Note: the PDK is modified. The flow below ran on ASAP7 with modified .lib files, in which the cells' delays, pin capacitances and power were randomly rescaled. The results are therefore not those of the original ASAP7. The other PDK files (.lef, .gds, wire RC) are unchanged.

File: src/rtl/rob_commit_unit_if.sv
// rtl/rob_commit_unit_if.sv - dispatch, CDB, flush and register-file commit signals of the ROB
interface rob_commit_unit_if #(
  parameter int DEPTH  = 8,
  parameter int TAG_W  = 3,
  parameter int DATA_W = 32
);
  logic              allocValid;
  logic [4:0]        allocDest;
  logic              allocWritesReg;
  logic              allocReady;
  logic [TAG_W-1:0]  allocTag;
  logic              cdbValid;
  logic [TAG_W-1:0]  cdbTag;
  logic [DATA_W-1:0] cdbData;
  logic              flush;
  logic              ROBwriteEnable;
  logic [4:0]        ROBwriteIndex;
  logic [DATA_W-1:0] ROBwriteData;
  logic [TAG_W:0]    count;
  logic              empty;
  logic              full;

  modport master (
    output allocValid, allocDest, allocWritesReg, cdbValid, cdbTag, cdbData, flush,
    input  allocReady, allocTag, ROBwriteEnable, ROBwriteIndex, ROBwriteData,
           count, empty, full
  );

  modport slave (
    input  allocValid, allocDest, allocWritesReg, cdbValid, cdbTag, cdbData, flush,
    output allocReady, allocTag, ROBwriteEnable, ROBwriteIndex, ROBwriteData,
           count, empty, full
  );
endinterface

File: src/rtl/rob_commit_unit.sv
// rtl/rob_commit_unit.sv - circular reorder buffer retiring in order to a register-file write port
module rob_commit_unit #(
  parameter int DEPTH  = 8,
  parameter int TAG_W  = 3,
  parameter int DATA_W = 32
) (
  input  logic            clk,
  input  logic            rst_n,
  rob_commit_unit_if.slave rob
);
  typedef enum logic {IDLE, PULSE} state_e;

  localparam logic [TAG_W:0] FULL_CNT = (TAG_W+1)'(DEPTH);

  state_e            state_q, state_d;
  logic [DEPTH-1:0]  valid_q, done_q, wreg_q;
  logic [4:0]        dest_q [DEPTH];
  logic [DATA_W-1:0] data_q [DEPTH];
  logic [TAG_W-1:0]  head_q, tail_q;
  logic [TAG_W:0]    count_q;
  logic              we_q;
  logic [4:0]        widx_q;
  logic [DATA_W-1:0] wdata_q;

  logic full_w, alloc_fire, cdb_hit, pop, commit_wr;

  always_comb begin
    full_w     = (count_q == FULL_CNT);
    alloc_fire = rob.allocValid && !full_w;
    cdb_hit    = rob.cdbValid && valid_q[rob.cdbTag];
    pop        = (state_q == IDLE) && valid_q[head_q] && done_q[head_q];
    commit_wr  = pop && wreg_q[head_q] && (dest_q[head_q] != 5'd0);
    state_d    = state_q;
    case (state_q)
      IDLE:    if (commit_wr) state_d = PULSE;
      PULSE:   state_d = IDLE;
      default: state_d = IDLE;
    endcase
    if (rob.flush) state_d = IDLE;
  end

  // Payload needs no reset: it is only observed through a set valid bit.
  always_ff @(posedge clk) begin
    if (alloc_fire) begin
      wreg_q[tail_q] <= rob.allocWritesReg;
      dest_q[tail_q] <= rob.allocDest;
    end
    if (cdb_hit) data_q[rob.cdbTag] <= rob.cdbData;
  end

  always_ff @(posedge clk) begin
    if (!rst_n) begin
      state_q <= IDLE;
      valid_q <= '0;
      done_q  <= '0;
      head_q  <= '0;
      tail_q  <= '0;
      count_q <= '0;
      we_q    <= 1'b0;
      widx_q  <= '0;
      wdata_q <= '0;
    end else begin
      state_q <= state_d;
      if (rob.flush) begin
        valid_q <= '0;
        done_q  <= '0;
        head_q  <= '0;
        tail_q  <= '0;
        count_q <= '0;
        we_q    <= 1'b0;
      end else begin
        if (cdb_hit) done_q[rob.cdbTag] <= 1'b1;
        if (alloc_fire) begin
          valid_q[tail_q] <= 1'b1;
          done_q[tail_q]  <= 1'b0;
          tail_q          <= tail_q + 1'b1;
        end
        if (pop) begin
          valid_q[head_q] <= 1'b0;
          head_q          <= head_q + 1'b1;
        end
        count_q <= count_q + {{TAG_W{1'b0}}, alloc_fire} - {{TAG_W{1'b0}}, pop};
        // A pop is only possible from IDLE, so the strobe always drops after one cycle.
        we_q <= commit_wr;
        if (commit_wr) begin
          widx_q  <= dest_q[head_q];
          wdata_q <= data_q[head_q];
        end
      end
    end
  end

  assign rob.allocReady     = !full_w;
  assign rob.allocTag       = tail_q;
  assign rob.ROBwriteEnable = we_q;
  assign rob.ROBwriteIndex  = widx_q;
  assign rob.ROBwriteData   = wdata_q;
  assign rob.count          = count_q;
  assign rob.empty          = (count_q == '0);
  assign rob.full           = full_w;
endmodule

File: src/flat_wrapper.sv
// flat-port wrapper written by rule: the top's interface ports become plain ports
module rob_commit_unit_flat 
#(
  parameter int DEPTH  = 8,
  parameter int TAG_W  = 3,
  parameter int DATA_W = 32
)
  (clk, rst_n, rob_allocValid, rob_allocDest, rob_allocWritesReg, rob_cdbValid, rob_cdbTag, rob_cdbData, rob_flush, rob_allocReady, rob_allocTag, rob_ROBwriteEnable, rob_ROBwriteIndex, rob_ROBwriteData, rob_count, rob_empty, rob_full);
  rob_commit_unit_if #(.DEPTH(DEPTH), .TAG_W(TAG_W), .DATA_W(DATA_W)) rob_i ();
  input  logic clk;
  input  logic rst_n;
  input wire logic [$bits(rob_i.allocValid)-1:0] rob_allocValid;
  input wire logic [$bits(rob_i.allocDest)-1:0] rob_allocDest;
  input wire logic [$bits(rob_i.allocWritesReg)-1:0] rob_allocWritesReg;
  input wire logic [$bits(rob_i.cdbValid)-1:0] rob_cdbValid;
  input wire logic [$bits(rob_i.cdbTag)-1:0] rob_cdbTag;
  input wire logic [$bits(rob_i.cdbData)-1:0] rob_cdbData;
  input wire logic [$bits(rob_i.flush)-1:0] rob_flush;
  output wire logic [$bits(rob_i.allocReady)-1:0] rob_allocReady;
  output wire logic [$bits(rob_i.allocTag)-1:0] rob_allocTag;
  output wire logic [$bits(rob_i.ROBwriteEnable)-1:0] rob_ROBwriteEnable;
  output wire logic [$bits(rob_i.ROBwriteIndex)-1:0] rob_ROBwriteIndex;
  output wire logic [$bits(rob_i.ROBwriteData)-1:0] rob_ROBwriteData;
  output wire logic [$bits(rob_i.count)-1:0] rob_count;
  output wire logic [$bits(rob_i.empty)-1:0] rob_empty;
  output wire logic [$bits(rob_i.full)-1:0] rob_full;
  assign rob_i.allocValid = rob_allocValid;
  assign rob_i.allocDest = rob_allocDest;
  assign rob_i.allocWritesReg = rob_allocWritesReg;
  assign rob_i.cdbValid = rob_cdbValid;
  assign rob_i.cdbTag = rob_cdbTag;
  assign rob_i.cdbData = rob_cdbData;
  assign rob_i.flush = rob_flush;
  assign rob_allocReady = rob_i.allocReady;
  assign rob_allocTag = rob_i.allocTag;
  assign rob_ROBwriteEnable = rob_i.ROBwriteEnable;
  assign rob_ROBwriteIndex = rob_i.ROBwriteIndex;
  assign rob_ROBwriteData = rob_i.ROBwriteData;
  assign rob_count = rob_i.count;
  assign rob_empty = rob_i.empty;
  assign rob_full = rob_i.full;
  rob_commit_unit #(.DEPTH(DEPTH), .TAG_W(TAG_W), .DATA_W(DATA_W)) u_core (.clk(clk), .rst_n(rst_n), .rob(rob_i));
endmodule
File: config.mk
export PLATFORM = asap7
export DESIGN_NAME = rob_commit_unit_flat
export DESIGN_NICKNAME = d
export VERILOG_FILES = /design/src/rtl/rob_commit_unit_if.sv /design/src/rtl/rob_commit_unit.sv /design/src/flat_wrapper.sv
export SDC_FILE = /design/constraint.sdc
export NUM_CORES = 1
export LEC_CHECK = 0
export BUFFER_PORTS_ARGS = -buffer_cell BUFx2_ASAP7_75t_R
export CAP_MARGIN = 20
export CORE_AREA = 1 1 29.9 30.1
export CORNER = WC
export DETAILED_ROUTE_END_ITERATION = 6
export DIE_AREA = 0 0 30.9 31.1
export GPL_ROUTABILITY_DRIVEN = 0
export GPL_TIMING_DRIVEN = 0
export HOLD_SLACK_MARGIN = 8.0
export SLEW_MARGIN = 20
export SYNTH_ARGS = -nofsm -noshare
export SYNTH_HDL_FRONTEND = slang
export SYNTH_SLANG_ARGS = --single-unit
export WC_NLDM_LIB_FILES = /design/modified/asap7sc7p5t_AO_RVT_SS_nldm_211120.lib /design/modified/asap7sc7p5t_INVBUF_RVT_SS_nldm_220122.lib /design/modified/asap7sc7p5t_OA_RVT_SS_nldm_211120.lib /design/modified/asap7sc7p5t_SIMPLE_RVT_SS_nldm_211120.lib /design/modified/asap7sc7p5t_SEQ_RVT_SS_nldm_220123.lib
File: constraint.sdc
# times in ps, capacitances in fF
create_clock -name clk -period 1320 [get_ports clk]
set_input_delay 66 -clock clk [delete_from_list [all_inputs] [get_ports clk]]
set_output_delay 66 -clock clk [all_outputs]
set_load 5 [all_outputs]
File: asap7_excerpts/config.mk
# Some lines of asap7/config.mk
# A value set with ?= is a default, which the design's own settings replace.
export DONT_USE_CELLS          = *x1p*_ASAP7* *xp*_ASAP7*
export DONT_USE_CELLS          += SDF* ICG*
export IO_PLACER_H             ?= M4
export IO_PLACER_V             ?= M5
export PLACE_DENSITY ?= 0.60
export MIN_ROUTING_LAYER       ?= M2
export MIN_CLK_ROUTING_LAYER   ?= M4
export MAX_ROUTING_LAYER       ?= M7
File: asap7_excerpts/tech.lef
# Some lines of asap7/lef/asap7_tech_1x_201209.lef
LAYER M1
  TYPE ROUTING ;
  DIRECTION VERTICAL ;
  PITCH 0.036 ;
  WIDTH 0.018 ;
END M1
LAYER M2
  TYPE ROUTING ;
  DIRECTION HORIZONTAL ;
  WIDTH 0.018 ;
  PITCH 0.045 0.036 ;
END M2
LAYER M3
  TYPE ROUTING ;
  DIRECTION VERTICAL ;
  PITCH 0.036 ;
  WIDTH 0.018 ;
END M3
LAYER M4
  TYPE ROUTING ;
  DIRECTION HORIZONTAL ;
  PITCH 0.048 ;
  WIDTH 0.024 ;
END M4
LAYER M5
  TYPE ROUTING ;
  DIRECTION VERTICAL ;
  PITCH 0.048 ;
  WIDTH 0.024 ;
END M5
LAYER M6
  TYPE ROUTING ;
  DIRECTION HORIZONTAL ;
  PITCH 0.064 ;
  WIDTH 0.032 ;
END M6
LAYER M7
  TYPE ROUTING ;
  DIRECTION VERTICAL ;
  PITCH 0.064 ;
  WIDTH 0.032 ;
  TYPE ROUTING ;
  DIRECTION VERTICAL ;
END M7
# Some lines of asap7/lef/asap7sc7p5t_28_R_1x_220121a.lef
SITE asap7sc7p5t
  CLASS CORE ;
  SIZE 0.054 BY 0.270 ;
END asap7sc7p5t
File: asap7_excerpts/setRC.tcl
# Some lines of asap7/setRC.tcl
# Resistance in kohm and capacitance in fF, per um of wire. Final timing uses extracted values instead.
set_layer_rc -layer M2 -resistance 4.62311E-02 -capacitance 1.84542E-01
set_layer_rc -layer M3 -resistance 3.63251E-02 -capacitance 1.53955E-01
set_layer_rc -layer M4 -resistance 2.03083E-02 -capacitance 1.89434E-01
set_layer_rc -layer M5 -resistance 1.93005E-02 -capacitance 1.71593E-01
set_layer_rc -layer M6 -resistance 1.18619E-02 -capacitance 1.76146E-01
set_layer_rc -layer M7 -resistance 1.25311E-02 -capacitance 1.47030E-01
set_wire_rc -signal -resistance 3.23151E-02 -capacitance 1.73323E-01
set_wire_rc -clock -resistance 5.13971E-02 -capacitance 1.44549E-01
File: asap7_excerpts/modified/cells.lib
/* modified .lib: these are not the original PDK's values */
/* Excerpt of the modified library that the flow read. Cells: for some kinds of gate, the type with
   the most total area after synthesis (run 1). It also covers part of the worst setup path after
   synthesis (run 1). Delay tables are given for some arcs of that path, cut to the rows and columns
   near its slews and loads. Of an arc's conditions, only those that set its delay on the path are
   kept. Further tables are examples, with their first few index points only. All files have the
   units and conditions of the first. Everything else is left out. */
/* /design/modified/asap7sc7p5t_AO_RVT_SS_nldm_211120.lib (modified) */
library (asap7sc7p5t_AO_RVT_SS_nldm_211120) {
  delay_model : table_lookup;
  capacitive_load_unit (1,ff);
  leakage_power_unit : "1pW";
  time_unit : "1ps";
  voltage_unit : "1V";
  nom_voltage : 0.63;
  lu_table_template (delay_template_7x7_x1) {
    variable_1 : input_net_transition;
    variable_2 : total_output_net_capacitance;
  }
  cell (AO21x1_ASAP7_75t_R) {
    area : 0.08748;
    leakage_power () {
      value : 1148.81;
    }
    pin (Y) {
      direction : output;
      function : "(A1 * A2) + (B)";
      max_capacitance : 46.08;
      timing () {
        related_pin : "A1";
        timing_sense : positive_unate;
        timing_type : combinational;
        cell_rise (delay_template_7x7_x1) {
          index_1 ("5, 10");
          index_2 ("0.72, 1.44");
          values ( \
            "24.0398, 29.1553", \
            "25.27, 30.3885" \
          );
        }
      }
    }
    pin (A1) {
      direction : input;
      capacitance : 0.463055;
    }
    pin (A2) {
      direction : input;
      capacitance : 0.475427;
    }
    pin (B) {
      direction : input;
      capacitance : 0.476227;
    }
  }
}
/* /design/modified/asap7sc7p5t_INVBUF_RVT_SS_nldm_220122.lib (modified) */
library (asap7sc7p5t_INVBUF_RVT_SS_nldm_211120) {
  lu_table_template (delay_template_7x7_x1) {
    variable_1 : input_net_transition;
    variable_2 : total_output_net_capacitance;
  }
  cell (BUFx2_ASAP7_75t_R) {
    area : 0.0729;
    leakage_power () {
      value : 2300.8;
    }
    pin (Y) {
      direction : output;
      function : "A";
      max_capacitance : 92.16;
    }
    pin (A) {
      direction : input;
      capacitance : 0.521695;
    }
  }
  cell (BUFx6f_ASAP7_75t_R) {
    area : 0.1458;
    pin (Y) {
      direction : output;
      function : "A";
      max_capacitance : 184.32;
      timing () {
        related_pin : "A";
        timing_sense : positive_unate;
        timing_type : combinational;
        cell_fall (delay_template_7x7_x1) {
          index_1 ("40, 80");
          index_2 ("5.76, 11.52");
          values ( \
            "37.9233, 43.3708", \
            "47.9998, 53.7723" \
          );
        }
      }
    }
    pin (A) {
      direction : input;
      capacitance : 1.15282;
    }
  }
  cell (INVx1_ASAP7_75t_R) {
    area : 0.04374;
    leakage_power () {
      value : 693.015;
    }
    pin (Y) {
      direction : output;
      function : "!A";
      max_capacitance : 46.08;
      timing () {
        related_pin : "A";
        timing_sense : negative_unate;
        timing_type : combinational;
        cell_rise (delay_template_7x7_x1) {
          index_1 ("5, 10, 20");
          index_2 ("0.72, 1.44");
          values ( \
            "7.05458, 10.3825", \
            "8.3109, 11.6618", \
            "10.7991, 14.2204" \
          );
        }
      }
    }
    pin (A) {
      direction : input;
      capacitance : 0.659793;
    }
  }
}
/* /design/modified/asap7sc7p5t_OA_RVT_SS_nldm_211120.lib (modified) */
library (asap7sc7p5t_OA_RVT_SS_nldm_211120) {
  lu_table_template (delay_template_7x7_x1) {
    variable_1 : input_net_transition;
    variable_2 : total_output_net_capacitance;
  }
  power_lut_template (power_template_7x7_x1) {
    variable_1 : input_transition_time;
    variable_2 : total_output_net_capacitance;
  }
  cell (OA211x2_ASAP7_75t_R) {
    area : 0.11664;
    leakage_power () {
      value : 1863.12;
    }
    pin (Y) {
      direction : output;
      function : "(A1 * B * C) + (A2 * B * C)";
      max_capacitance : 92.16;
      timing () {
        related_pin : "B";
        timing_sense : positive_unate;
        timing_type : combinational;
        when : "(A1 * A2 * C)";
        cell_fall (delay_template_7x7_x1) {
          index_1 ("10, 20");
          index_2 ("1.44, 2.88, 5.76");
          values ( \
            "35.3398, 39.3862, 45.7447", \
            "37.4215, 41.4662, 47.8148" \
          );
        }
      }
      internal_power () {
        related_pin : "C";
        when : "(!A1 * A2 * B)";
        rise_power (power_template_7x7_x1) {
          index_1 ("5, 10, 20");
          index_2 ("1.44, 2.88, 5.76");
          values ( \
            "0.173045, 0.17758, 0.184027", \
            "0.172231, 0.176779, 0.183287", \
            "0.170798, 0.175708, 0.182124" \
          );
        }
      }
    }
    pin (A1) {
      direction : input;
      capacitance : 0.411791;
    }
    pin (A2) {
      direction : input;
      capacitance : 0.438077;
    }
    pin (B) {
      direction : input;
      capacitance : 0.332097;
    }
    pin (C) {
      direction : input;
      capacitance : 0.341392;
    }
  }
}
/* /design/modified/asap7sc7p5t_SIMPLE_RVT_SS_nldm_211120.lib (modified) */
library (asap7sc7p5t_SIMPLE_RVT_SS_nldm_211120) {
  lu_table_template (delay_template_7x7_x1) {
    variable_1 : input_net_transition;
    variable_2 : total_output_net_capacitance;
  }
  power_lut_template (power_template_7x7_x1) {
    variable_1 : input_transition_time;
    variable_2 : total_output_net_capacitance;
  }
  cell (AND2x4_ASAP7_75t_R) {
    area : 0.1458;
    pin (Y) {
      direction : output;
      function : "(A * B)";
      max_capacitance : 184.32;
      timing () {
        related_pin : "B";
        timing_sense : positive_unate;
        timing_type : combinational;
        cell_fall (delay_template_7x7_x1) {
          index_1 ("20, 40");
          index_2 ("5.76, 11.52, 23.04");
          values ( \
            "34.8189, 42.2428, 55.8505", \
            "41.3548, 48.7672, 62.2648" \
          );
        }
      }
    }
    pin (A) {
      direction : input;
      capacitance : 1.08621;
    }
    pin (B) {
      direction : input;
      capacitance : 1.04296;
    }
  }
  cell (AND3x1_ASAP7_75t_R) {
    area : 0.08748;
    leakage_power () {
      value : 1598.27;
    }
    pin (Y) {
      direction : output;
      function : "(A * B * C)";
      max_capacitance : 46.08;
    }
    pin (A) {
      direction : input;
      capacitance : 0.625482;
    }
    pin (B) {
      direction : input;
      capacitance : 0.582692;
    }
    pin (C) {
      direction : input;
      capacitance : 0.581791;
    }
  }
  cell (FAx1_ASAP7_75t_R) {
    area : 0.20412;
    leakage_power () {
      value : 2385.48;
    }
    pin (CON) {
      direction : output;
      function : "(!A * !B) + (!A * !CI) + (!B * !CI)";
      max_capacitance : 46.08;
      timing () {
        related_pin : "CI";
        timing_sense : negative_unate;
        timing_type : combinational;
        when : "(!A * B)";
        cell_rise (delay_template_7x7_x1) {
          index_1 ("10, 20, 40");
          index_2 ("0.72, 1.44");
          values ( \
            "34.2927, 45.4272", \
            "37.4551, 48.5978", \
            "44.646, 55.6224" \
          );
        }
      }
    }
    pin (SN) {
      direction : output;
      function : "(A * B * !CI) + (A * !B * CI) + (!A * B * CI) + (!A * !B * !CI)";
      max_capacitance : 46.08;
    }
    pin (A) {
      direction : input;
      capacitance : 2.0177;
    }
    pin (B) {
      direction : input;
      capacitance : 2.20772;
    }
    pin (CI) {
      direction : input;
      capacitance : 1.67532;
    }
  }
  cell (NAND2x1_ASAP7_75t_R) {
    area : 0.08748;
    leakage_power () {
      value : 1101.49;
    }
    pin (Y) {
      direction : output;
      function : "(!A) + (!B)";
      max_capacitance : 46.08;
      timing () {
        related_pin : "A";
        timing_sense : negative_unate;
        timing_type : combinational;
        cell_rise (delay_template_7x7_x1) {
          index_1 ("5, 10, 20");
          index_2 ("0.72, 1.44");
          values ( \
            "12.8318, 16.9005", \
            "14.2412, 18.345", \
            "17.2739, 21.3527" \
          );
        }
      }
      internal_power () {
        related_pin : "B";
        rise_power (power_template_7x7_x1) {
          index_1 ("5, 10");
          index_2 ("0.72, 1.44, 2.88");
          values ( \
            "0.120771, 0.124548, 0.127296", \
            "0.11581, 0.12054, 0.123816" \
          );
        }
      }
    }
    pin (A) {
      direction : input;
      capacitance : 0.943397;
    }
    pin (B) {
      direction : input;
      capacitance : 0.942933;
    }
  }
  cell (NOR2x1_ASAP7_75t_R) {
    area : 0.08748;
    leakage_power () {
      value : 1027.92;
    }
    pin (Y) {
      direction : output;
      function : "(!A * !B)";
      max_capacitance : 46.08;
      timing () {
        related_pin : "A";
        timing_sense : negative_unate;
        timing_type : combinational;
        cell_rise (delay_template_7x7_x1) {
          index_1 ("5, 10");
          index_2 ("0.72, 1.44");
          values ( \
            "12.2713, 16.3634", \
            "13.7076, 17.83" \
          );
        }
      }
    }
    pin (A) {
      direction : input;
      capacitance : 1.12825;
    }
    pin (B) {
      direction : input;
      capacitance : 1.14678;
    }
  }
  cell (OR3x1_ASAP7_75t_R) {
    area : 0.08748;
    leakage_power () {
      value : 997.444;
    }
    pin (Y) {
      direction : output;
      function : "(A) + (B) + (C)";
      max_capacitance : 46.08;
      timing () {
        related_pin : "C";
        timing_sense : positive_unate;
        timing_type : combinational;
        cell_fall (delay_template_7x7_x1) {
          index_1 ("10, 20");
          index_2 ("0.72, 1.44");
          values ( \
            "31.4411, 35.367", \
            "32.8658, 36.7857" \
          );
        }
      }
    }
    pin (A) {
      direction : input;
      capacitance : 0.697457;
    }
    pin (B) {
      direction : input;
      capacitance : 0.648847;
    }
    pin (C) {
      direction : input;
      capacitance : 0.649508;
    }
  }
  cell (XNOR2x2_ASAP7_75t_R) {
    area : 0.16038;
    leakage_power () {
      value : 3870.35;
    }
    pin (Y) {
      direction : output;
      function : "(A * B) + (!A * !B)";
      max_capacitance : 92.16;
      timing () {
        related_pin : "B";
        timing_sense : positive_unate;
        timing_type : combinational;
        when : "A";
        cell_fall (delay_template_7x7_x1) {
          index_1 ("20, 40, 80, 160");
          index_2 ("1.44, 2.88, 5.76");
          values ( \
            "45.584, 51.4309, 60.8686", \
            "50.4347, 56.2616, 65.6602", \
            "58.8548, 64.8461, 74.4575", \
            "70.9318, 77.3106, 87.4034" \
          );
        }
      }
      timing () {
        related_pin : "B";
        timing_sense : negative_unate;
        timing_type : combinational;
        when : "!A";
        cell_fall (delay_template_7x7_x1) {
          index_1 ("20, 40, 80, 160");
          index_2 ("1.44, 2.88");
          values ( \
            "58.7491, 64.627", \
            "64.4337, 70.3212", \
            "72.5477, 78.4012", \
            "84.8216, 90.6786" \
          );
        }
      }
    }
    pin (A) {
      direction : input;
      capacitance : 1.08263;
    }
    pin (B) {
      direction : input;
      capacitance : 1.03055;
    }
  }
}
/* /design/modified/asap7sc7p5t_SEQ_RVT_SS_nldm_220123.lib (modified) */
library (asap7sc7p5t_SEQ_RVT_SS_nldm_220123) {
  lu_table_template (delay_template_7x7) {
    variable_1 : input_net_transition;
    variable_2 : total_output_net_capacitance;
  }
  power_lut_template (passive_power_template_7x1) {
    variable_1 : input_transition_time;
  }
  cell (DFFHQNx1_ASAP7_75t_R) {
    area : 0.2916;
    leakage_power () {
      value : 4092.71;
    }
    pin (QN) {
      direction : output;
      function : "IQN";
      max_capacitance : 46.08;
      timing () {
        related_pin : "CLK";
        timing_sense : non_unate;
        timing_type : rising_edge;
        cell_fall (delay_template_7x7) {
          index_1 ("5, 10");
          index_2 ("2.88, 5.76");
          values ( \
            "80.3932, 97.3384", \
            "82.0145, 98.9644" \
          );
        }
      }
    }
    pin (CLK) {
      direction : input;
      capacitance : 0.406441;
      internal_power () {
        when : "(!D * !QN)";
        fall_power (passive_power_template_7x1) {
          index_1 ("5, 10");
          values ( \
            "0.311398, 0.309947" \
          );
        }
      }
    }
    pin (D) {
      direction : input;
      capacitance : 0.477501;
    }
    ff (IQN,IQNN) {
      clocked_on : "CLK";
      next_state : "!D";
    }
  }
}
(results with the modified .lib)
Use of the excerpt's cells after synthesis (run 1)
{"lib_cell": "DFFHQNx1", "n": 372, "total_area_um2": 108.475}
{"lib_cell": "NAND2x1", "n": 373, "total_area_um2": 32.630}
{"lib_cell": "OA211x2", "n": 192, "total_area_um2": 22.395}
{"lib_cell": "AO21x1", "n": 126, "total_area_um2": 11.022}
{"lib_cell": "BUFx2", "n": 136, "total_area_um2": 9.914}
{"lib_cell": "INVx1", "n": 219, "total_area_um2": 9.579}
{"lib_cell": "NOR2x1", "n": 105, "total_area_um2": 9.185}
{"lib_cell": "OR3x1", "n": 97, "total_area_um2": 8.486}
{"lib_cell": "AND3x1", "n": 44, "total_area_um2": 3.849}
{"lib_cell": "XNOR2x2", "n": 5, "total_area_um2": 0.802}
{"lib_cell": "BUFx6f", "n": 2, "total_area_um2": 0.292}
{"lib_cell": "FAx1", "n": 1, "total_area_um2": 0.204}
{"lib_cell": "AND2x4", "n": 1, "total_area_um2": 0.146}
{"lib_cell": "types not in the excerpt (19)", "n": 288, "total_area_um2": 30.910}
{"lib_cell": "total", "n": 1961, "total_area_um2": 247.889}

Cell delays on the worst setup path before layout (run 1)
No wires, ideal clock.
{"block": "synth_path_start", "path_type": "reg-to-reg", "launch_clk_at_ps": 0.0}
{"lib_cell": "DFFHQNx1", "arc": "CLK to QN", "edge_in_out": "rise to fall", "input_slew_ps": 0.0, "load_fF": 3.76, "cell_delay_ps": 83.9, "out_arrival_ps": 83.9}
{"lib_cell": "BUFx6f", "arc": "A to Y", "edge_in_out": "fall to fall", "input_slew_ps": 56.2, "load_fF": 6.09, "cell_delay_ps": 42.3, "out_arrival_ps": 126.3}
{"lib_cell": "OR3x1", "arc": "C to Y", "edge_in_out": "fall to fall", "input_slew_ps": 18.5, "load_fF": 0.33, "cell_delay_ps": 30.5, "out_arrival_ps": 156.8}
{"lib_cell": "OA211x2", "arc": "B to Y", "edge_in_out": "fall to fall", "input_slew_ps": 10.8, "load_fF": 0.64, "cell_delay_ps": 33.3, "out_arrival_ps": 190.0}
{"lib_cell": "OR4x1", "arc": "C to Y", "edge_in_out": "fall to fall", "input_slew_ps": 13.3, "load_fF": 2.67, "cell_delay_ps": 51.4, "out_arrival_ps": 241.4}
{"lib_cell": "AND2x4", "arc": "B to Y", "edge_in_out": "fall to fall", "input_slew_ps": 29.9, "load_fF": 5.92, "cell_delay_ps": 38.3, "out_arrival_ps": 279.7}
{"lib_cell": "XNOR2x2", "arc": "B to Y", "edge_in_out": "fall to fall", "input_slew_ps": 21.1, "load_fF": 1.56, "cell_delay_ps": 46.3, "out_arrival_ps": 326.0}
{"lib_cell": "OR2x2", "arc": "B to Y", "edge_in_out": "fall to fall", "input_slew_ps": 20.7, "load_fF": 2.30, "cell_delay_ps": 29.9, "out_arrival_ps": 356.0}
{"lib_cell": "FAx1", "arc": "CI to CON", "edge_in_out": "fall to rise", "input_slew_ps": 15.8, "load_fF": 1.03, "cell_delay_ps": 40.9, "out_arrival_ps": 396.9}
{"lib_cell": "XNOR2x2", "arc": "B to Y", "edge_in_out": "rise to fall", "input_slew_ps": 80.8, "load_fF": 0.93, "cell_delay_ps": 70.6, "out_arrival_ps": 467.5}
{"lib_cell": "XNOR2x2", "arc": "B to Y", "edge_in_out": "fall to rise", "input_slew_ps": 17.7, "load_fF": 0.56, "cell_delay_ps": 45.0, "out_arrival_ps": 512.5}
{"lib_cell": "AND2x2", "arc": "B to Y", "edge_in_out": "rise to rise", "input_slew_ps": 16.7, "load_fF": 0.48, "cell_delay_ps": 26.3, "out_arrival_ps": 538.8}
{"block": "synth_capture", "arrival_time_ps": 538.8, "t_required_ps": 1295.2, "setup_slack_ps": 756.3}

(results with the modified .lib)
==> reports/metrics.cfg, run 1 <==
[run_status]
status=completed

[min_path]
worstHoldStart=rob_allocWritesReg
hold_path_class=input pin to flop
whs_path_depth=3
hold_end=u_core.wreg_q[4]$_DFFE_PP_

[flow_run]
drv_cap=0

[sta]
setup_slack_ps=726
max_clock_freq_mhz=1680
timing_hold_violations_final=0
setup_tns_ps=0
finalMaxSlewViolations=0
skew_ps=13.1
rsz0062_at_grt=false
finalCritPeriodShare_pct=45.0
setup-violations-final=0
relSlewSlack_pct=60.5
finalCriticalPeriod_ps=594
tightest_slew_ps=126

[worst_setup_path]
regToRegEndpoint=u_core.rob.count[2]$_SDFF_PP0_
crit_arrival_ps=705
cp-start-kind=flop
rr_startpoint=u_core.head_q[0]$_SDFFE_PP0P_
required_ps=1431
r2r_cells=11
cp_max_fo=10
worst-setup-path-type=flop to flop
cp-end-kind=flop
rrSetupSlack_ps=726

[clock_network]
clk_path_buf_depth=3
cts-root-buf=BUFx8
post-cts-setup-buffer-count=0
cts_tree=built
cts_max_level=1
ctsResizeCount=0
cts_buffers=21
cts_num_sinks=372
clk_latency_ps=130
clk_pin_slew_ps=25

[logic_synthesis]
seq_area_frac_synth_pct=43.8
avgSynthCellArea_um2=0.126
synth_most_common_cell=NAND2x1
syn_inst=1961
synth_area_leaders=DFFHQNx1 44%, NAND2x1 13%, OA211x2 9.0%
synthFlopType=DFFHQNx1
ys_types=32
netlist_area_um2=248
async_flop_share_pct=0
synth_seq_cells=372
yosysTopAreaCell=DFFHQNx1
syn_nets=2008
synth_top_area_share_pct=43.8
yosys_warnings=1
synth_common_cells=373 x NAND2x1, 372 x DFFHQNx1, 219 x INVx1, 207 x OA21x2, 192 x OA211x2

[floorplan]
placement_rows=107
dieArea_um2=961
initial_core_util_pct=29.8
dieWidth_um=30.9
die_h_um=31.1
core-area_um2=833
ios=94

[grt]
grt_usage_pct=8.01
grt_max_degree=25
grt_pass1_vias=16300
grt_overflow=0
grt_pass1_wl_um=9630

[final_layout]
antenna_cells=0
syn_to_final_growth_pct=12.3
drive_gt1_share_pct=38.0
nets=2230

[place]
io_buffer_count=92
pre_cts_ws_ps=728
dp_hpwl_um=4610

[routing]
route.m4.wl_um=543
wl_m2_um=2760
wirelength_um=6610
routed_via_density=7.38
drtPass1Iterations=4
wl_m3_um=3160
antenna_left=0
vias=18200
drc_errors=0
drtIter0Drc=438
wl_per_cell_um=2.68

[power_and_ir_drop]
pwr-share-seq_pct=47.6
p_sw_share_pct=30.8
internal-power_w=0.000385
switchingPower_w=0.000173
pwr-share-comb_pct=23.6
powerDensity_nw_per_um2=2020
irDropWorstVdd_mv=0.846
p_leak_nw=3740
power_frac_clock_pct=28.8
power.total_w=0.000561

## cells in the final DEF (no fill, tap or decap), types with 2 or more instances in the layout
| cell type | count |
|---|---|
| INVx4 | 2 |
| AND2x2 | 16 |
| DFFHQNx1 | 372 |
| OR2x2 | 9 |
| OAI21x1 | 5 |
| BUFx12f | 3 |
| OA211x2 | 192 |
| AND3x1 | 44 |
| OR4x1 | 3 |
| AOI21x1 | 2 |
| INVx3 | 6 |
| NAND2x1 | 373 |
| INVx2 | 3 |
| OR3x1 | 97 |
| OA21x2 | 207 |
| BUFx3 | 7 |
| AO21x2 | 14 |
| XNOR2x2 | 5 |
| NOR2x1 | 105 |
| AND4x1 | 4 |
| AO21x1 | 126 |
| AOI211x1 | 6 |
| BUFx2 | 336 |
| BUFx16f | 18 |
| AO221x1 | 3 |
| BUFx6f | 2 |
| BUFx8 | 6 |
| AO211x2 | 3 |
| INVx1 | 219 |
## sequential cells by signal (all words and copies together), names as in the netlist, 3 cells and up, named ones only
| name | flops |
|---|---|
| u_core.data_q | 256 |
| u_core.dest_q | 40 |
| u_core.rob.ROBwriteData | 32 |
| u_core.done_q | 8 |
| u_core.valid_q | 8 |
| u_core.wreg_q | 8 |
| u_core.rob.ROBwriteIndex | 5 |
| u_core.rob.count | 4 |
| u_core.head_q | 3 |
| u_core.rob.allocTag | 3 |
## power by group through the flow
stage	clock (W)	sequential, W	combinational (W)
6_report	0.000162	0.000267	0.000132
5_1_grt	0.000171	0.000270	0.000139
4_1_cts	0.000163	0.000267	0.000132
3_5_place_dp	0	0.000273	0.000127
3_3_place_gp	0	0.000272	0.000126
2_1_floorplan	0	0.000270	0.000113
## worst max-delay path, stage by stage (launching register included)
cell and delay (ps):
DFFHQNx1 98, BUFx6f 48, OR3x1 32, OA211x2 34, OR4x1 54, AND2x4 42
XNOR2x2 48, OR2x2 31, FAx1 42, XNOR2x2 70, XNOR2x2 46, AND2x2 27
## worst max path at each step
stage / start / end / slack, ps / depth (start not counted)
after floorplan: u_core.head_q[0]$_SDFFE_PP0P_ / u_core.rob.count[2]$_SDFF_PP0_ / 756 / 11
after global placement: u_core.head_q[0]$_SDFFE_PP0P_ / u_core.rob.count[2]$_SDFF_PP0_ / 733 / 11
after detailed placement: u_core.head_q[0]$_SDFFE_PP0P_ / u_core.rob.count[2]$_SDFF_PP0_ / 728 / 11
after CTS: u_core.head_q[0]$_SDFFE_PP0P_ / u_core.rob.count[2]$_SDFF_PP0_ / 727 / 11
after global routing: u_core.head_q[0]$_SDFFE_PP0P_ / u_core.rob.count[2]$_SDFF_PP0_ / 713 / 11
final: u_core.head_q[0]$_SDFFE_PP0P_ / u_core.rob.count[2]$_SDFF_PP0_ / 726 / 11
## area by class of cell
type	instances	area (µm²)
buffer	149	11.7
clock buffer	25	6.90
clock inverter	13	1.24
fill	3856	555
inverter	219	9.58
multi-input combinational	1221	118
sequential	372	108
tap	268	7.81
timing repair buffer	199	14.5
## logic make-up after synthesis
group	Yosys count	synth area share (%)
compound gates	560	23.9
xor+xnor	5	0.323
fa+ha+maj	1	0.0823
buf+inv	368	8.59
flops	372	43.8
simple gates	655	23.3
## stage by stage
| stage | instances | instance area, µm² | utilization (%) | hold slack [ps] |
|---|---|---|---|---|
| 2_1_floorplan | 1961 | 248 | - | 73.0 |
| 3_5_place_dp | 2321 | 262 | 31.5 | 76.3 |
| 3_3_place_gp | 2321 | 262 | 31.5 | 75.3 |
| 6_report | 2466 | 278 | 33.4 | 18.3 |
| 5_1_grt | 2466 | 278 | 33.4 | 11.2 |
| 4_1_cts | 2466 | 278 | 33.4 | 10.5 |
## metal layers
metal	part of all wire (%)	up-vias	GRT usage [%]
M1	-	6900	-
M2	42	10200	19.8
M3	48	969	16.3
M4	8.2	99	1.45
M5	2.2	0	1.22
M6	0	0	0
M7	0	-	0
## timing repair
| item | CTS | global route |
|---|---|---|
| hold buffers | 107 | 0 |
| endpoints found under the hold margin | 306 | 0 |
| setup endpoints to repair | 0 | 0 |
Note: power is estimated with default switching activity, not from simulation.
==> inputs of run 2 (changes only) <==
clock period = 500 ps   (was 1320 ps; I/O delays follow)
(results with the modified .lib)
==> run 2 against run 1 <==
Critical path type unchanged; largest cell class unchanged; global-route usage about the same; highest routed layer unchanged; register-to-register slack got worse by 780 ps; largest power group unchanged; routed wire length increased by 0.24%; the run now ends with setup timing unresolved; hold slack got worse by 6.3 ps.
==> reports/metrics.cfg, run 2 (synthesis gave the netlist of run 1 again) <==
[min_path]
whs_path_depth=6
hold_path_class=input pin to flop

[worst_setup_path]
rrSetupSlack_ps=-53
r2r_cells=11
cp_max_fo=4
cp-end-kind=flop
required_ps=611
crit_arrival_ps=663
worst-setup-path-type=flop to flop
cp-start-kind=flop

[sta]
max_clock_freq_mhz=1810
relSlewSlack_pct=60.0
setup-violations-final=40
setup_tns_ps=-740
timing_hold_violations_final=0
rsz0062_at_grt=true
finalCritPeriodShare_pct=111
finalMaxSlewViolations=0
skew_ps=13.7
setup_slack_ps=-52.8
tightest_slew_ps=128
finalCriticalPeriod_ps=553

[routing]
vias=18800
routed_via_density=7.32
antenna_left=0
drtIter0Drc=411
wl_m3_um=3120
wirelength_um=6630
drtPass1Iterations=4
drc_errors=0
route.m4.wl_um=572
wl_per_cell_um=2.58
wl_m2_um=2830

[final_layout]
nets=2331
post-route-util_pct=34.7
mostFrequentLayoutCell=BUFx2
regMostFlops=u_core.data_q
final_cells=2565
fillers=3908
drive_gt1_share_pct=40.8
antenna_cells=0
largest_reg_flops=256
syn_to_final_growth_pct=16.5
most-common-layout-cells=412 x BUFx2, 373 x NAND2x1, 372 x DFFHQNx1, 218 x INVx1, 207 x OA21x2

[place]
dp_cells=2321
io_buffer_count=92
pre_cts_ws_ps=-91.8
dp_hpwl_um=4610

[floorplan]
initial_core_util_pct=29.8
die_h_um=31.1
ios=94
core-area_um2=833
dieArea_um2=961
placement_rows=107
dieWidth_um=30.9

[clock_network]
clk_path_buf_depth=3
clk_pin_slew_ps=24
cts_max_level=1
cts_buffers=21
clk_latency_ps=132
cts_tree=built
cts-root-buf=BUFx8
cts_num_sinks=372

[flow_run]
drv_cap=0

[grt]
grt_overflow=0
grt_pass1_wl_um=9730
grt_usage_pct=8.03
grt_max_degree=24
grt_pass1_vias=17000

[power_and_ir_drop]
irDropWorstVdd_mv=2.29
power.total_w=0.00149
p_leak_nw=4050
pwr-share-seq_pct=47.1
p_sw_share_pct=30.4
powerDensity_nw_per_um2=5170
internal-power_w=0.00103
pwr-share-comb_pct=24.2
power_frac_clock_pct=28.8
switchingPower_w=0.000453

[run_status]
violations=setup timing
status=complete, but fails checks

-- run 2: through the flow --
| step | area (µm²) | hold slack (ps) |
|---|---|---|
| 2_1_floorplan | 248 | 32.1 |
| 3_3_place_gp | 262 | 70.1 |
| 3_5_place_dp | 262 | 70.0 |
| 4_1_cts | 287 | 8.01 |
| 5_1_grt | 289 | 8.27 |
| 6_report | 289 | 12.0 |
-- run 2: metal layers --
metal / GRT usage, % / share of wire (%) / vias up
M3: 16.2 / 47 / 973
M1: - / - / 7100
M7: 0 / 0 / -
M2: 20.2 / 43 / 10600
M4: 1.58 / 8.6 / 98
M5: 0.858 / 1.5 / 0
M6: 0 / 0 / 0
-- run 2: path summary, 6_finish.rpt --
kind / startpoint / endpoint
worst min register to register: u_core.rob.ROBwriteIndex[0]$_SDFFE_PN0P_ / u_core.rob.ROBwriteIndex[0]$_SDFFE_PN0P_
worst max register to register: u_core.head_q[0]$_SDFFE_PP0P_ / u_core.rob.count[2]$_SDFF_PP0_
worst max-delay path: u_core.head_q[0]$_SDFFE_PP0P_ / u_core.rob.count[2]$_SDFF_PP0_
worst min-delay path: rob_flush / u_core.rob.count[1]$_SDFF_PP0_
-- run 2: power by group through the flow --
stage | logic (W) | clock network (W) | registers (W)
6_report | 0.000360 | 0.000429 | 0.000702
5_1_grt | 0.000381 | 0.000453 | 0.000709
4_1_cts | 0.000358 | 0.000432 | 0.000703
3_5_place_dp | 0.000332 | 0 | 0.000717
3_3_place_gp | 0.000329 | 0 | 0.000715
2_1_floorplan | 0.000296 | 0 | 0.000709
-- run 2: what timing repair did --
action                                 in CTS  in global routing
setup buffers                              20                  1
setup endpoints to repair                  41                 61
pin swaps                                  15                  7
endpoints found under the hold margin     325                 35
cloned                                      4                  1
resized for setup                          43                 16
hold buffers                              172                 14
-- run 2: cell type report --
cell class,instances,area [µm²],share of cell area (%)
Tap cell,268,7.81,2.71
Inverter,219,9.59,3.32
Clock buffer,30,7.46,2.59
Timing Repair Buffer,302,23.6,8.18
Multi-Input combinational cell,1221,118,41.0
Sequential cell,372,108,37.6
Buffer,147,12.6,4.35
Clock inverter,6,0.948,0.328
-- run 2: critical path: stages, from the launching register on --
cell and delay, ps:
DFFHQNx1 88, BUFx3 40, OR3x1 30, OA211x2 34
OR4x1 50, AND2x4 33, XNOR2x2 43, OR2x2 30
FAx1 43, XNOR2x2 70, XNOR2x2 45, AND2x2 27
==> inputs of run 3 (changes only) <==
PLACE_DENSITY = 0.45   (was default)
(results with the modified .lib)
==> run 3 against run 2 <==
The run still ends with setup timing unresolved; maximum frequency fell by 1.9%; non-clock buffer count up 8; sequential power barely moved; setup slack got worse by 11 ps; clock power grew 6.1%; via count fell by 1.5%; global-route usage grew 0.61 points; combinational power about the same; clock-buffer cell count grew 1; largest cell class unchanged.
==> reports/metrics.cfg, run 3 (synthesis gave the netlist of run 1 again) <==
[clock_network]
clk_path_buf_depth=3
cts_buffers=23
cts_tree=built
clk_latency_ps=136
cts_num_sinks=372
cts-root-buf=BUFx8
cts_max_level=1
clk_pin_slew_ps=22

[floorplan]
placement_rows=107
dieWidth_um=30.9
core-area_um2=833
die_h_um=31.1
ios=94
dieArea_um2=961
initial_core_util_pct=29.8

[sta]
rsz0062_at_grt=true
finalMaxSlewViolations=0
finalCritPeriodShare_pct=113
finalHoldWorstSlack_ps=15.8
skew_ps=16.1
setup-violations-final=41
finalCriticalPeriod_ps=563
timing_hold_violations_final=0
relSlewSlack_pct=54.4
tightest_slew_ps=146
setup_slack_ps=-63.5
max_clock_freq_mhz=1770
setup_tns_ps=-2124

[grt]
grt_pass1_vias=16500
grt.busiest_layer=M2
grt_overflow=0
grtUsagem2_pct=21.6
grt_pass1_wl_um=10200
m4_usage_pct=1.67
grt_max_degree=23
grt_use_m3_pct=17.5
grt_usage_pct=8.64

[worst_setup_path]
worst_path_largest_cell_delay_ps=93
cp_max_fo=10
cp_slowest_cell=DFFHQNx1
cp-end-kind=flop
worst-setup-path-type=flop to flop
required_ps=621
crit_arrival_ps=685
r2r_cells=12
crit_end=u_core.rob.ROBwriteData[9]$_SDFFE_PN0P_
path_cells=BUFx3 > OR3x1 > OA211x2 > OR4x1 > AND2x4 > BUFx2 > BUFx6f > OR4x2 > BUFx12f > BUFx12f > OA211x2 > AO21x2
rrSetupSlack_ps=-63
crit_start=u_core.head_q[0]$_SDFFE_PP0P_
cp-start-kind=flop
regToRegEndpoint=u_core.rob.ROBwriteData[9]$_SDFFE_PN0P_
rr_startpoint=u_core.head_q[0]$_SDFFE_PP0P_

[final_layout]
nets=2341
mostFrequentLayoutCell=BUFx2
multi_input_area_um2=118
regMostFlops=u_core.data_q
regArea_um2=108
antenna_cells=0
drive_gt1_share_pct=41.3
syn_to_final_growth_pct=17.0
largest_reg_flops=256
fin_area_um2=290
fillers=4088
most-common-layout-cells=419 x BUFx2, 371 x DFFHQNx1, 369 x NAND2x1, 219 x INVx1, 207 x OA21x2

[flow_run]
drv_cap=0

[routing]
drtPass1Iterations=4
vias=18500
wirelength_um=7090
antenna_left=0
routed_via_density=7.17
wl_per_cell_um=2.75
drc_errors=0
drtIter0Drc=365

[place]
io_buffer_count=92
placed_area_um2=262
dp_hpwl_um=4820

[min_path]
hold_path_class=input pin to flop
whs_path_depth=5

[power_and_ir_drop]
irDropWorstVdd_mv=2.27
powerDensity_nw_per_um2=5230
p_leak_nw=4080

[run_status]
status=complete, but fails checks
violations=setup timing

==> run 3: cell count changes in the layout (fill, tap and decap cells not counted), moves of 2 or more <==
cell | before | now
BUFx2 | 412 | 419
BUFx6f | 7 | 13
BUFx4f | 5 | 1
NAND2x1 | 373 | 369
NAND2x2 | 0 | 4
BUFx12f | 13 | 11
BUFx16f | 18 | 20
INVx2 | 2 | 0
==> run 3: area by class of cell <==
| class | instances | share of cell area (%) |
|---|---|---|
| buffer | 147 | 4.28 |
| clock buffer | 31 | 2.81 |
| clock inverter | 7 | 0.287 |
| inverter | 219 | 3.30 |
| multi-input combinational | 1221 | 40.9 |
| sequential | 372 | 37.4 |
| tap | 268 | 2.70 |
| timing repair buffer | 310 | 8.35 |
==> run 3: power by group <==
group | switching [W] | total [W] | leakage [nW] | internal, W
Sequential | 0.0000895 | 0.000702 | 1520 | 0.000611
Clock | 0.000242 | 0.000455 | 221 | 0.000213
Combinational | 0.000128 | 0.000359 | 2340 | 0.000229
Total | 0.000459 | 0.00152 | 4080 | 0.00105
==> run 3: how the worst min path moves through the flow <==
stage	startpoint	end	slack (ps)
floorplan	rob_cdbData[0]	u_core.data_q[0][0]$_DFFE_PP_	32
global placement	rob_cdbData[27]	u_core.data_q[2][27]$_DFFE_PP_	70
detailed placement	rob_cdbData[27]	u_core.data_q[2][27]$_DFFE_PP_	70
CTS	rob_cdbTag[2]	u_core.data_q[1][22]$_DFFE_PP_	9
global route	rob_cdbData[23]	u_core.data_q[4][23]$_DFFE_PP_	8
finish	rob_cdbData[23]	u_core.data_q[4][23]$_DFFE_PP_	16
==> run 3: routing by layer <==
layer / wire (µm) / part of all wire, %
M7: 0 / 0
M6: 0 / 0
M5: 105 / 1.5
M4: 439 / 6.2
M3: 3350 / 47
M2: 3200 / 45
==> run 3: stage by stage <==
stage	std cells	worst slack, ps	total power (W)	utilization (%)
finish	2575	-63.5	0.00152	34.8
global route	2575	-74.4	0.00157	34.8
CTS	2571	-56.0	0.00153	34.7
detailed placement	2321	-90.3	0.00105	31.5
global placement	2321	-88.7	0.00105	31.5
floorplan	1961	-63.7	0.00101	-
==> run 3: timing repair <==
action                                 4_1_cts  5_1_grt
pin swaps                                   12        5
setup endpoints to repair                   41       52
resized for setup                           46       19
gates cloned                                 1        2
hold buffers                               186        1
endpoints found under the hold margin      332        5
setup buffers                               25        4
==> run 3: critical path: cells and delay by family, from the launching register on <==
kind / cells / cell delay [ps]
compound gates: 3 / 103
buf+inv: 5 / 165
flops: 1 / 93
simple gates: 4 / 178
